### src/rtl/blink_code_seq_pkg.sv
// Shared definitions for the status-LED blink-code sequencer: state encoding,
// default timing constants and counter-width helpers.
package blink_code_seq_pkg;

  typedef enum logic [1:0] {
    ST_IDLE  = 2'd0,
    ST_ON    = 2'd1,
    ST_OFF   = 2'd2,
    ST_PAUSE = 2'd3
  } blink_state_t;

  // 100 ms tick at 50 MHz, matching the heartbeat blinker's clock-rate definition
  localparam int DEF_TICK_DIV    = 5000000;
  localparam int DEF_ON_TICKS    = 2;
  localparam int DEF_OFF_TICKS   = 3;
  localparam int DEF_PAUSE_TICKS = 15;
  localparam int DEF_CODE_W      = 4;

  function automatic int max3(input int a, input int b, input int c);
    int m;
    m = (a > b) ? a : b;
    return (m > c) ? m : c;
  endfunction

  // Never returns zero, so a counter that only needs to hold 0 still gets a bit
  function automatic int cnt_w(input int n);
    return (n <= 1) ? 1 : $clog2(n);
  endfunction

endpackage

### src/rtl/blink_code_seq_tick_gen.sv
// Free-running prescaler: one-clk tick every TICK_DIV clocks. Reusable by any
// slow-rate block on the board.
module tick_gen
  import blink_code_seq_pkg::*;
#(
  parameter int TICK_DIV = DEF_TICK_DIV
) (
  input  logic clk,
  input  logic reset,
  output logic tick
);

  localparam int TW = cnt_w(TICK_DIV);
  localparam logic [TW-1:0] LAST = TW'(TICK_DIV - 1);

  logic [TW-1:0] r_cnt;
  logic          w_last;

  assign w_last = (r_cnt == LAST);
  assign tick   = w_last;

  always_ff @(posedge clk or posedge reset) begin
    if (reset) begin
      r_cnt <= '0;
    end else if (w_last) begin
      r_cnt <= '0;
    end else begin
      r_cnt <= r_cnt + TW'(1);
    end
  end

endmodule

### src/rtl/blink_code_seq.sv
// Status-LED output stage: passes the heartbeat through when idle, otherwise
// blinks a non-zero fault code as N short flashes followed by a long pause.
module blink_code_seq
  import blink_code_seq_pkg::*;
#(
  parameter int TICK_DIV    = DEF_TICK_DIV,
  parameter int ON_TICKS    = DEF_ON_TICKS,
  parameter int OFF_TICKS   = DEF_OFF_TICKS,
  parameter int PAUSE_TICKS = DEF_PAUSE_TICKS,
  parameter int CODE_W      = DEF_CODE_W
) (
  input  logic              clk,
  input  logic              reset,
  input  logic              heartbeat,
  input  logic [CODE_W-1:0] code,
  output logic              led,
  output logic              busy
);

  localparam int PW = cnt_w(max3(ON_TICKS, OFF_TICKS, PAUSE_TICKS));
  localparam logic [PW-1:0] ON_LAST    = PW'(ON_TICKS - 1);
  localparam logic [PW-1:0] OFF_LAST   = PW'(OFF_TICKS - 1);
  localparam logic [PW-1:0] PAUSE_LAST = PW'(PAUSE_TICKS - 1);

  blink_state_t      r_state, w_state_nx;
  logic [PW-1:0]     r_phase, w_phase_nx;
  logic [CODE_W-1:0] r_pulse, w_pulse_nx;
  logic [CODE_W-1:0] r_code,  w_code_nx;
  logic [CODE_W-1:0] w_pulse_inc;
  logic              r_led,   w_led_nx;
  logic              r_busy,  w_busy_nx;
  logic              w_tick;
  logic              w_code_nz;

  tick_gen #(.TICK_DIV(TICK_DIV)) u_tick_gen (
    .clk   (clk),
    .reset (reset),
    .tick  (w_tick)
  );

  assign w_code_nz   = (code != '0);
  // Cannot overflow: the sequence leaves OFF as soon as this equals r_code
  assign w_pulse_inc = r_pulse + CODE_W'(1);

  always_comb begin
    w_state_nx = r_state;
    w_phase_nx = r_phase;
    w_pulse_nx = r_pulse;
    w_code_nx  = r_code;
    if (w_tick) begin
      case (r_state)
        ST_IDLE: begin
          if (w_code_nz) begin
            w_code_nx  = code;
            w_pulse_nx = '0;
            w_phase_nx = '0;
            w_state_nx = ST_ON;
          end
        end
        ST_ON: begin
          if (r_phase == ON_LAST) begin
            w_phase_nx = '0;
            w_state_nx = ST_OFF;
          end else begin
            w_phase_nx = r_phase + PW'(1);
          end
        end
        ST_OFF: begin
          if (r_phase == OFF_LAST) begin
            w_phase_nx = '0;
            w_pulse_nx = w_pulse_inc;
            w_state_nx = (w_pulse_inc == r_code) ? ST_PAUSE : ST_ON;
          end else begin
            w_phase_nx = r_phase + PW'(1);
          end
        end
        ST_PAUSE: begin
          if (r_phase == PAUSE_LAST) begin
            w_phase_nx = '0;
            if (w_code_nz) begin
              w_code_nx  = code;
              w_pulse_nx = '0;
              w_state_nx = ST_ON;
            end else begin
              w_state_nx = ST_IDLE;
            end
          end else begin
            w_phase_nx = r_phase + PW'(1);
          end
        end
        default: w_state_nx = ST_IDLE;
      endcase
    end

    // Pin drive is decoded from the next state so it moves on the same edge
    w_led_nx = 1'b0;
    case (w_state_nx)
      ST_IDLE: w_led_nx = heartbeat;
      ST_ON:   w_led_nx = 1'b1;
      default: w_led_nx = 1'b0;
    endcase
    w_busy_nx = (w_state_nx != ST_IDLE);
  end

  always_ff @(posedge clk or posedge reset) begin
    if (reset) begin
      r_state <= ST_IDLE;
      r_phase <= '0;
      r_pulse <= '0;
      r_code  <= '0;
      r_led   <= 1'b0;
      r_busy  <= 1'b0;
    end else begin
      r_state <= w_state_nx;
      r_phase <= w_phase_nx;
      r_pulse <= w_pulse_nx;
      r_code  <= w_code_nx;
      r_led   <= w_led_nx;
      r_busy  <= w_busy_nx;
    end
  end

  assign led  = r_led;
  assign busy = r_busy;

endmodule

### config.mk
export PLATFORM = asap7
export DESIGN_NAME = blink_code_seq
export DESIGN_NICKNAME = d
export VERILOG_FILES = /design/src/rtl/blink_code_seq_pkg.sv /design/src/rtl/blink_code_seq_tick_gen.sv /design/src/rtl/blink_code_seq.sv
export SDC_FILE = /design/constraint.sdc
export NUM_CORES = 1
export LEC_CHECK = 0
export BUFFER_PORTS_ARGS = -buffer_cell BUFx4_ASAP7_75t_R
export CAP_MARGIN = 20
export CORE_ASPECT_RATIO = 0.8
export CORE_MARGIN = 1
export CORE_UTILIZATION = 29
export CORNER = TC
export CTS_BUF_LIST = BUFx4_ASAP7_75t_R
export DETAILED_ROUTE_END_ITERATION = 10
export RECOVER_POWER = 100
export SYNTH_ARGS = -nofsm -noshare
export SYNTH_HDL_FRONTEND = slang
export SYNTH_SLANG_ARGS = --single-unit
### constraint.sdc
# times in ps, capacitances in fF
create_clock -name clk -period 750 [get_ports clk]
set_clock_uncertainty 5 [all_clocks]
set_input_delay 75 -clock clk [delete_from_list [all_inputs] [get_ports clk]]
set_output_delay 75 -clock clk [all_outputs]
set_load 1 [all_outputs]
==> flow_summary.html, run 1 <==
<table>
<tr><th>Metric</th><th>Value</th></tr>
<tr><th colspan="2">Clocking</th></tr>
<tr><td>Number of H-tree branching levels</td><td>2</td></tr>
<tr><td>Maximum buffer depth of the clock tree</td><td>2</td></tr>
<tr><td>Clock root cell</td><td>BUFx4</td></tr>
<tr><td>Number of post-CTS setup repair buffers</td><td>0</td></tr>
<tr><td>Post-CTS Resized</td><td>0</td></tr>
<tr><td>Clock latency on the worst-skew pair</td><td>about 57 ps</td></tr>
<tr><td>Cts bufs inserted</td><td>5</td></tr>
<tr><td>Quantity of hold-fixing buffers added after cts</td><td>0</td></tr>
<tr><td>Clock edge transition at the registers on the reported setup and hold paths</td><td>23 ps</td></tr>
<tr><td>Sink Count</td><td>39</td></tr>
<tr><td>CTS tree</td><td>built</td></tr>
<tr><th colspan="2">Flow run</th></tr>
<tr><td>Max Cap Violations</td><td>0</td></tr>
<tr><th colspan="2">Synthesis</th></tr>
<tr><td>Synthesized area per cell</td><td>between 0.15 and 0.2 sq um</td></tr>
<tr><td>Share of Yosys cell area claimed by the top area cell type</td><td>about 47%</td></tr>
<tr><td>Library cell with the highest instance count after synthesis</td><td>DFFASRHQNx1</td></tr>
<tr><td>Mapped Cells</td><td>about 210</td></tr>
<tr><td>Largest cells by area after synthesis</td><td>DFFASRHQNx1 47%, XOR2x2 7.6%, OR3x1 5.3%, NAND2x1 4.2%, AND3x1 3.1%</td></tr>
<tr><td>Most used flip-flop cell after synthesis</td><td>DFFASRHQNx1</td></tr>
<tr><td>Share of flip-flops with an asynchronous set or reset after synthesis</td><td>100%</td></tr>
<tr><td>Count of distinct cell types in the synthesized netlist</td><td>30</td></tr>
<tr><td>Post-synthesis cell type with the largest combined area</td><td>DFFASRHQNx1</td></tr>
<tr><td>Cell area after synthesis</td><td>31.5 sq um</td></tr>
<tr><td>Sequential-to-total area share from yosys stat</td><td>between 40% and 50%</td></tr>
<tr><td>Most frequent cells after synthesis</td><td>39 x DFFASRHQNx1, 19 x INVx1, 19 x OR3x1, 15 x NAND2x1, 15 x XOR2x2</td></tr>
<tr><td>Number of synthesized register bits</td><td>39</td></tr>
<tr><td>Yosys warnings</td><td>1</td></tr>
<tr><th colspan="2">Critical path</th></tr>
<tr><td>Endpoint kind of the worst setup timing path</td><td>flip-flop</td></tr>
<tr><td>Classification of the worst setup path</td><td>flip-flop to flip-flop</td></tr>
<tr><td>Largest fanout on the critical path</td><td>7</td></tr>
<tr><td>Slowest stage delay, CP</td><td>78 ps</td></tr>
<tr><td>WP data arrival</td><td>about 440 ps</td></tr>
<tr><td>Max stage delay cell, worst path</td><td>DFFASRHQNx1</td></tr>
<tr><td>Data required time of the critical path</td><td>~800 ps</td></tr>
<tr><td>Ordered cell list for the critical path</td><td>OR5x1 &gt; OR4x1 &gt; OR4x1 &gt; OR5x1 &gt; XOR2x2 &gt; AND2x2</td></tr>
<tr><td>CP startpoint kind</td><td>flip-flop</td></tr>
<tr><th colspan="2">Floorplan</th></tr>
<tr><td>Area enclosed by the die boundary</td><td>155 sq um</td></tr>
<tr><td>Initial core utilization</td><td>between 20 and 30%</td></tr>
<tr><td>Width of the chip</td><td>around 14 microns</td></tr>
<tr><td>Die extent in y</td><td>about 11 microns</td></tr>
<tr><td>Area of the core</td><td>around 110 sq um</td></tr>
<tr><td>Boundary pin count</td><td>9</td></tr>
<tr><td>Site row count</td><td>34</td></tr>
<tr><th colspan="2">Placed design</th></tr>
<tr><td>Placer's final routability congestion estimate</td><td>around 0.54</td></tr>
<tr><td>Post-DP HPWL</td><td>around 370 microns</td></tr>
<tr><td>Count of buffers from port buffering</td><td>8</td></tr>
<tr><th colspan="2">Drt</th></tr>
<tr><td>Final antenna-violating net count</td><td>0</td></tr>
<tr><td>Drt drc</td><td>0</td></tr>
<tr><td>Routed wire length per instance</td><td>roughly 1.6 microns</td></tr>
<tr><td>Number of optimization iterations in the first detailed-route pass</td><td>3</td></tr>
<tr><td>Number of vias in the routed layout</td><td>~2000</td></tr>
<tr><td>Post-DR vias/cell</td><td>between 6 and 7</td></tr>
<tr><td>Final Routed Wirelength</td><td>roughly 510 microns</td></tr>
<tr><td>First-iteration detailed-routing DRC count</td><td>48</td></tr>
<tr><th colspan="2">Global routing</th></tr>
<tr><td>Via count of the first global-routing pass</td><td>roughly 1800</td></tr>
<tr><td>Wire length of the first global-routing pass</td><td>838 microns</td></tr>
<tr><td>Global route overflow</td><td>0</td></tr>
<tr><td>Maximum number of pins on one net before global-route repair</td><td>40</td></tr>
<tr><td>Global Route Usage Sum</td><td>between 4 and 5%</td></tr>
<tr><th colspan="2">Timing</th></tr>
<tr><td>Unrepaired setup endpoints after global routing</td><td>no</td></tr>
<tr><td>Sum of negative setup slack</td><td>0 ps</td></tr>
<tr><td>Number of slew-limit violations in the final report</td><td>0</td></tr>
<tr><td>Worst Tran Pin Value</td><td>about 170 ps</td></tr>
<tr><td>Share of the clock period used by the worst path</td><td>53.8%</td></tr>
<tr><td>Headroom to the max-slew limit</td><td>about 48%</td></tr>
<tr><td>Number of hold violations in the final report</td><td>0</td></tr>
<tr><td>Max Fclk</td><td>approximately 2500 MHz</td></tr>
<tr><td>Worst Hold Slack</td><td>42.2 ps</td></tr>
<tr><td>Count of final setup violators</td><td>0</td></tr>
<tr><td>Shortest period the worst path allows</td><td>404 ps</td></tr>
<tr><th colspan="2">Finish</th></tr>
<tr><td>Net count reported at finish</td><td>between 200 and 300</td></tr>
<tr><td>Antenna Cells</td><td>0</td></tr>
<tr><td>Fraction of final layout cells with drive strength greater than 1</td><td>24.7%</td></tr>
<tr><td>Fin util</td><td>34.2%</td></tr>
<tr><td>Layout overhead on the synthesized area</td><td>15.4%</td></tr>
<tr><th colspan="2">Pwr</th></tr>
<tr><td>Post-layout total power</td><td>approximately 0.081 mW</td></tr>
<tr><td>Leakage component of the power</td><td>roughly 26 nW</td></tr>
<tr><td>Power per cell area</td><td>roughly 2200 nW/um^2</td></tr>
<tr><td>Largest vdd supply drop</td><td>around 640 uV</td></tr>
<tr><th colspan="2">Outcome</th></tr>
<tr><td>Outcome</td><td>finished clean</td></tr>
<tr><th colspan="2">Worst hold path</th></tr>
<tr><td>Worst min-delay path category</td><td>input port to flip-flop</td></tr>
</table>
==> worst paths after layout <==
path,from,to,slack [ps],depth (start not counted)
worst min-delay path,code[3],r_code[3],42,2
worst min register to register,u_tick_gen.r_cnt[0],u_tick_gen.r_cnt[0],57,0
max in group asynchronous,reset,busy,633,3
worst max-delay path,u_tick_gen.r_cnt[0],u_tick_gen.r_cnt[22],346,6
min in group asynchronous,reset,r_code[2],74,3
worst max register to register,u_tick_gen.r_cnt[0],u_tick_gen.r_cnt[22],346,6
==> per-stage QoR <==
step	cell area, sq um	worst slack [ps]	instances
after floorplan	33.2	368	247
after global placement	35.7	352	319
after detailed placement	35.7	348	319
after CTS	36.4	347	327
after global routing	36.4	337	327
final	36.4	346	327
==> layer usage <==
layer / share of wire [%] / wire, microns / vias to the layer above / GRT usage [%]
M7: 0 / 0 / - / 0
M6: 0 / 0 / 0 / 0
M5: 2.0 / 10 / 0 / 0.888
M4: 6.1 / 31 / 15 / 1.71
M3: 45 / 228 / 68 / 7.43
M2: 47 / 241 / 1162 / 11.2
M1: - / - / 781 / -
==> state kept, by name (all words and copies together) (netlist names) <==
register and flops:
u_tick_gen.r_cnt 23, led 1, busy 1, r_state 2, r_pulse 4, r_code 4
r_phase 4
==> cells by family (layout without fill, tap and decap cells) <==
logic type	Yosys count	in the layout	synth area share (%)
buffers and inverters	24	36	3.88
AOI/OAI and AO/OA	34	34	12.2
other	1	39	0.139
DFF	39	39	46.9
xor gates and xnor gates	19	19	9.66
and+or+nand+nor	91	91	26.9
adders and majority gates	1	1	0.416
==> placed cells by master (no fill, tap or decap), drive strengths merged <==
cell	instances
AND2	9
AND3	11
AND4	4
AND5	3
AO21	11
AO22	2
AO221	2
AOI21	3
AOI211	1
BUF	15
DFFASRHQN	39
INV	21
MAJ	1
NAND2	15
NAND3	1
NOR2	9
NOR3	1
OA21	6
OA211	2
OA22	1
OA31	1
OAI21	5
OR2	8
OR3	19
OR4	7
OR5	4
TIEHI	39
XNOR2	4
XOR2	15
==> worst max-delay path, delay by kind of cell (launching register included) <==
kind	cells	cell delay (ps)
flops	1	78
simple gates	5	270
xor+xnor	1	35
==> power by group <==
group          total [mW]  switching [mW]  internal (mW)
clock network      0.0352          0.0201         0.0151
logic             0.00555         0.00340        0.00213
registers          0.0399        0.000363         0.0396
total              0.0807          0.0239         0.0568
==> cell type report <==
type | instances | area [sq um]
Tap cell | 68 | 1.98
Tie cell | 39 | 1.71
Multi-Input combinational cell | 145 | 15.5
Sequential cell | 39 | 14.8
Clock inverter | 2 | 0.117
Fill cell | 521 | 70.2
Clock buffer | 6 | 0.612
Inverter | 19 | 0.831
Timing Repair Buffer | 9 | 0.889
No activity file was read; power rests on OpenSTA's default activity.
==> run 2, diff against run 1 <==
==> constraint.sdc (replaced) <==
# times in ps, capacitances in fF
create_clock -name clk -period 330 [get_ports clk]
set_clock_uncertainty 5 [all_clocks]
set_input_delay 33 -clock clk [delete_from_list [all_inputs] [get_ports clk]]
set_output_delay 33 -clock clk [all_outputs]
set_load 1 [all_outputs]
==> run 2 against run 1 <==
Cell count rose by 10%. Worst setup slack got worse by 340 ps. Sequential share of layout area fell by 3.0 points. First-iteration DRC count rose by 33%. Via count rose by 6.5%. Non-clock buffer count rose by 33. Highest routed layer unchanged. Critical endpoint is now u_tick_gen.r_cnt[17]. Final area rose by 7.8%. Sequential power rose by 130%. Register-to-register slack got worse by 340 ps. Power rose by 130%. Routed wire length rose by 4.3%.
==> flow_summary.html, run 2 (same netlist as run 1, synthesis figures left out) <==
<table>
<tr><th>Metric</th><th>Value</th></tr>
<tr><th colspan="2">Floorplan</th></tr>
<tr><td>Initial core utilization</td><td>between 20% and 30%</td></tr>
<tr><td>Site row count</td><td>34</td></tr>
<tr><td>Area of the core</td><td>about 110 sq um</td></tr>
<tr><td>Width of the chip</td><td>between 10 and 15 microns</td></tr>
<tr><td>Area enclosed by the die boundary</td><td>~150 sq um</td></tr>
<tr><td>Boundary pin count</td><td>9</td></tr>
<tr><td>Die extent in y</td><td>11.3 microns</td></tr>
<tr><th colspan="2">Finish</th></tr>
<tr><td>Antenna Cells</td><td>0</td></tr>
<tr><td>Filler-free cell count of the finished design</td><td>360</td></tr>
<tr><td>Net count reported at finish</td><td>just under 300</td></tr>
<tr><td>Top library cells by usage in the layout, fill and taps aside</td><td>39 x DFFASRHQNx1, 39 x TIEHIx1, 28 x BUFx3</td></tr>
<tr><td>Fin util</td><td>approximately 37%</td></tr>
<tr><td>Fill cell instance count of the final layout</td><td>between 500 and 600</td></tr>
<tr><td>Layout overhead on the synthesized area</td><td>24.5%</td></tr>
<tr><td>Largest register by flop count</td><td>u_tick_gen.r_cnt</td></tr>
<tr><td>Max reg flops</td><td>23</td></tr>
<tr><td>Fraction of final layout cells with drive strength greater than 1</td><td>between 30% and 40%</td></tr>
<tr><th colspan="2">Timing</th></tr>
<tr><td>Max Fclk</td><td>approximately 3000 MHz</td></tr>
<tr><td>Unrepaired setup endpoints after global routing</td><td>yes</td></tr>
<tr><td>Headroom to the max-slew limit</td><td>between 40 and 50%</td></tr>
<tr><td>Number of slew-limit violations in the final report</td><td>0</td></tr>
<tr><td>Share of the clock period used by the worst path</td><td>between 90% and 100%</td></tr>
<tr><td>Count of final setup violators</td><td>0</td></tr>
<tr><td>Number of hold violations in the final report</td><td>0</td></tr>
<tr><td>Shortest period the worst path allows</td><td>between 300 and 400 ps</td></tr>
<tr><td>Worst Tran Pin Value</td><td>about 170 ps</td></tr>
<tr><th colspan="2">Drt</th></tr>
<tr><td>Routed wire length per instance</td><td>~1.5 microns</td></tr>
<tr><td>Number of optimization iterations in the first detailed-route pass</td><td>2</td></tr>
<tr><td>Final Routed Wirelength</td><td>roughly 530 microns</td></tr>
<tr><td>Number of vias in the routed layout</td><td>roughly 2200</td></tr>
<tr><td>Post-DR vias/cell</td><td>5.99</td></tr>
<tr><td>Final antenna-violating net count</td><td>0</td></tr>
<tr><td>First-iteration detailed-routing DRC count</td><td>between 60 and 70</td></tr>
<tr><td>Drt drc</td><td>0</td></tr>
<tr><th colspan="2">Clocking</th></tr>
<tr><td>Clock root cell</td><td>BUFx4</td></tr>
<tr><td>Number of H-tree branching levels</td><td>2</td></tr>
<tr><td>Clock edge transition at the registers on the reported setup and hold paths</td><td>~24 ps</td></tr>
<tr><td>Maximum buffer depth of the clock tree</td><td>2</td></tr>
<tr><td>Sink Count</td><td>39</td></tr>
<tr><td>Cts bufs inserted</td><td>5</td></tr>
<tr><td>Clock latency on the worst-skew pair</td><td>57 ps</td></tr>
<tr><td>Post-CTS Resized</td><td>0</td></tr>
<tr><td>CTS tree</td><td>built</td></tr>
<tr><th colspan="2">Critical path</th></tr>
<tr><td>Family with the most delay on the worst path</td><td>simple AND/OR/NAND/NOR gates</td></tr>
<tr><td>CP startpoint kind</td><td>flip-flop</td></tr>
<tr><td>Max stage delay cell, worst path</td><td>DFFASRHQNx1</td></tr>
<tr><td>Classification of the worst setup path</td><td>flip-flop to flip-flop</td></tr>
<tr><td>Ordered cell list for the critical path</td><td>OR5x1 &gt; OR4x1 &gt; BUFx3 &gt; OR3x1 &gt; OR3x1 &gt; OR2x2 &gt; XOR2x2</td></tr>
<tr><td>Endpoint kind of the worst setup timing path</td><td>flip-flop</td></tr>
<tr><td>Slowest stage delay, CP</td><td>63 ps</td></tr>
<tr><td>WP data arrival</td><td>364 ps</td></tr>
<tr><td>Data required time of the critical path</td><td>366 ps</td></tr>
<tr><td>Largest fanout on the critical path</td><td>3</td></tr>
<tr><td>Worst Path Buf+Inv</td><td>1</td></tr>
<tr><td>Most used cell, CP</td><td>OR3x1</td></tr>
<tr><th colspan="2">Pwr</th></tr>
<tr><td>Leakage component of the power</td><td>between 30 and 40 nW</td></tr>
<tr><td>Net switching power of the design</td><td>approximately 0.054 mW</td></tr>
<tr><td>Cell-internal power</td><td>between 0.1 and 0.15 mW</td></tr>
<tr><td>Relative contribution of the clock network to total power</td><td>roughly 45%</td></tr>
<tr><td>Part of the power in registers</td><td>between 40% and 50%</td></tr>
<tr><td>Switching portion of total power</td><td>between 20% and 30%</td></tr>
<tr><td>Power per cell area</td><td>around 4800 nW/um^2</td></tr>
<tr><td>Largest vdd supply drop</td><td>between 1000 and 1500 uV</td></tr>
<tr><td>Post-layout total power</td><td>0.188 mW</td></tr>
<tr><td>Logic pwr share</td><td>between 7 and 8%</td></tr>
<tr><th colspan="2">Global routing</th></tr>
<tr><td>Maximum number of pins on one net before global-route repair</td><td>40</td></tr>
<tr><td>Global Route Usage Sum</td><td>around 4.6%</td></tr>
<tr><td>Global-route layer with the greatest usage</td><td>M2</td></tr>
<tr><td>M3 demand-to-capacity share in global routing</td><td>8.58%</td></tr>
<tr><td>Via count of the first global-routing pass</td><td>2018</td></tr>
<tr><td>Global routing M4 resource utilization</td><td>roughly 1.6%</td></tr>
<tr><td>Wire length of the first global-routing pass</td><td>~900 microns</td></tr>
<tr><td>M2 usage</td><td>between 10% and 20%</td></tr>
<tr><td>Global route overflow</td><td>0</td></tr>
<tr><th colspan="2">Placed design</th></tr>
<tr><td>Count of buffers from port buffering</td><td>8</td></tr>
<tr><td>Placed Cells incl. Taps</td><td>roughly 340</td></tr>
<tr><td>Placer's final routability congestion estimate</td><td>between 0.5 and 0.6</td></tr>
<tr><td>Post-DP HPWL</td><td>between 300 and 400 microns</td></tr>
<tr><th colspan="2">Worst hold path</th></tr>
<tr><td>Worst min-delay path category</td><td>input port to flip-flop</td></tr>
<tr><th colspan="2">Flow run</th></tr>
<tr><td>Max Cap Violations</td><td>0</td></tr>
<tr><th colspan="2">Outcome</th></tr>
<tr><td>Outcome</td><td>finished clean</td></tr>
</table>
run 2: final cells by class:
type | count | area [sq um] | share of cell area (%)
well taps | 68 | 1.98 | 5.05
clock inverters | 1 | 0.0583 | 0.149
clock buffers | 7 | 0.714 | 1.82
multi-input cells | 145 | 15.5 | 39.4
repair buffers | 42 | 3.70 | 9.43
tie cells | 39 | 1.71 | 4.34
inverters | 19 | 0.831 | 2.12
flip-flops and latches | 39 | 14.8 | 37.7
run 2: final timing paths:
| path | startpoint | end | slack (ps) | cells after the start |
|---|---|---|---|---|
| min in group asynchronous | reset | r_code[3] | 33 | 3 |
| max in group asynchronous | reset | busy | 253 | 3 |
| setup reg to reg | u_tick_gen.r_cnt[1] | u_tick_gen.r_cnt[17] | 2 | 7 |
| hold reg to reg | r_code[3] | r_code[3] | 69 | 2 |
| hold / removal | code[2] | r_code[2] | 16 | 3 |
| setup / recovery | u_tick_gen.r_cnt[1] | u_tick_gen.r_cnt[17] | 2 | 7 |
run 2: power by group through the flow:
stage          Clock, mW  Combinational, mW  Sequential, mW
4_1_cts           0.0853             0.0134          0.0908
3_3_place_gp           0             0.0126          0.0936
3_5_place_dp           0             0.0127          0.0936
2_1_floorplan          0            0.00945          0.0935
6_report          0.0842             0.0134          0.0907
5_1_grt           0.0898             0.0145          0.0908
run 2: routing by layer:
metal / wire [microns] / up-vias
M3: 247 / 66
M5: 8 / 0
M4: 31 / 15
M2: 246 / 1230
M7: 0 / -
M1: - / 847
M6: 0 / 0
run 2: worst register-to-register path, stage by stage, from the launching register on:
cell and delay, ps:
DFFASRHQNx1 63, OR5x1 53, OR4x1 45, BUFx3 24
OR3x1 32, OR3x1 33, OR2x2 26, XOR2x2 32
run 2: through the flow:
stage | worst slack (ps) | instance area, sq um | TNS (ps) | hold slack [ps]
after floorplan | -46.0 | 33.2 | -181 | 38.7
after global placement | 6.11 | 37.6 | 0 | 63.0
after detailed placement | 1.58 | 37.6 | 0 | 63.6
after CTS | -0.747 | 39.1 | -0.747 | 16.2
after global routing | -4.54 | 39.3 | -6.60 | 14.5
final | 1.78 | 39.3 | 0 | 16.2
run 2: repair_timing:
action / 4_1_cts / 5_1_grt
pin swaps: 5 / 1
gates cloned: 0 / 0
endpoints found under the setup margin: 1 / 3
hold buffers: 4 / 0
setup buffers: 5 / 2
hold endpoints to repair: 4 / 0
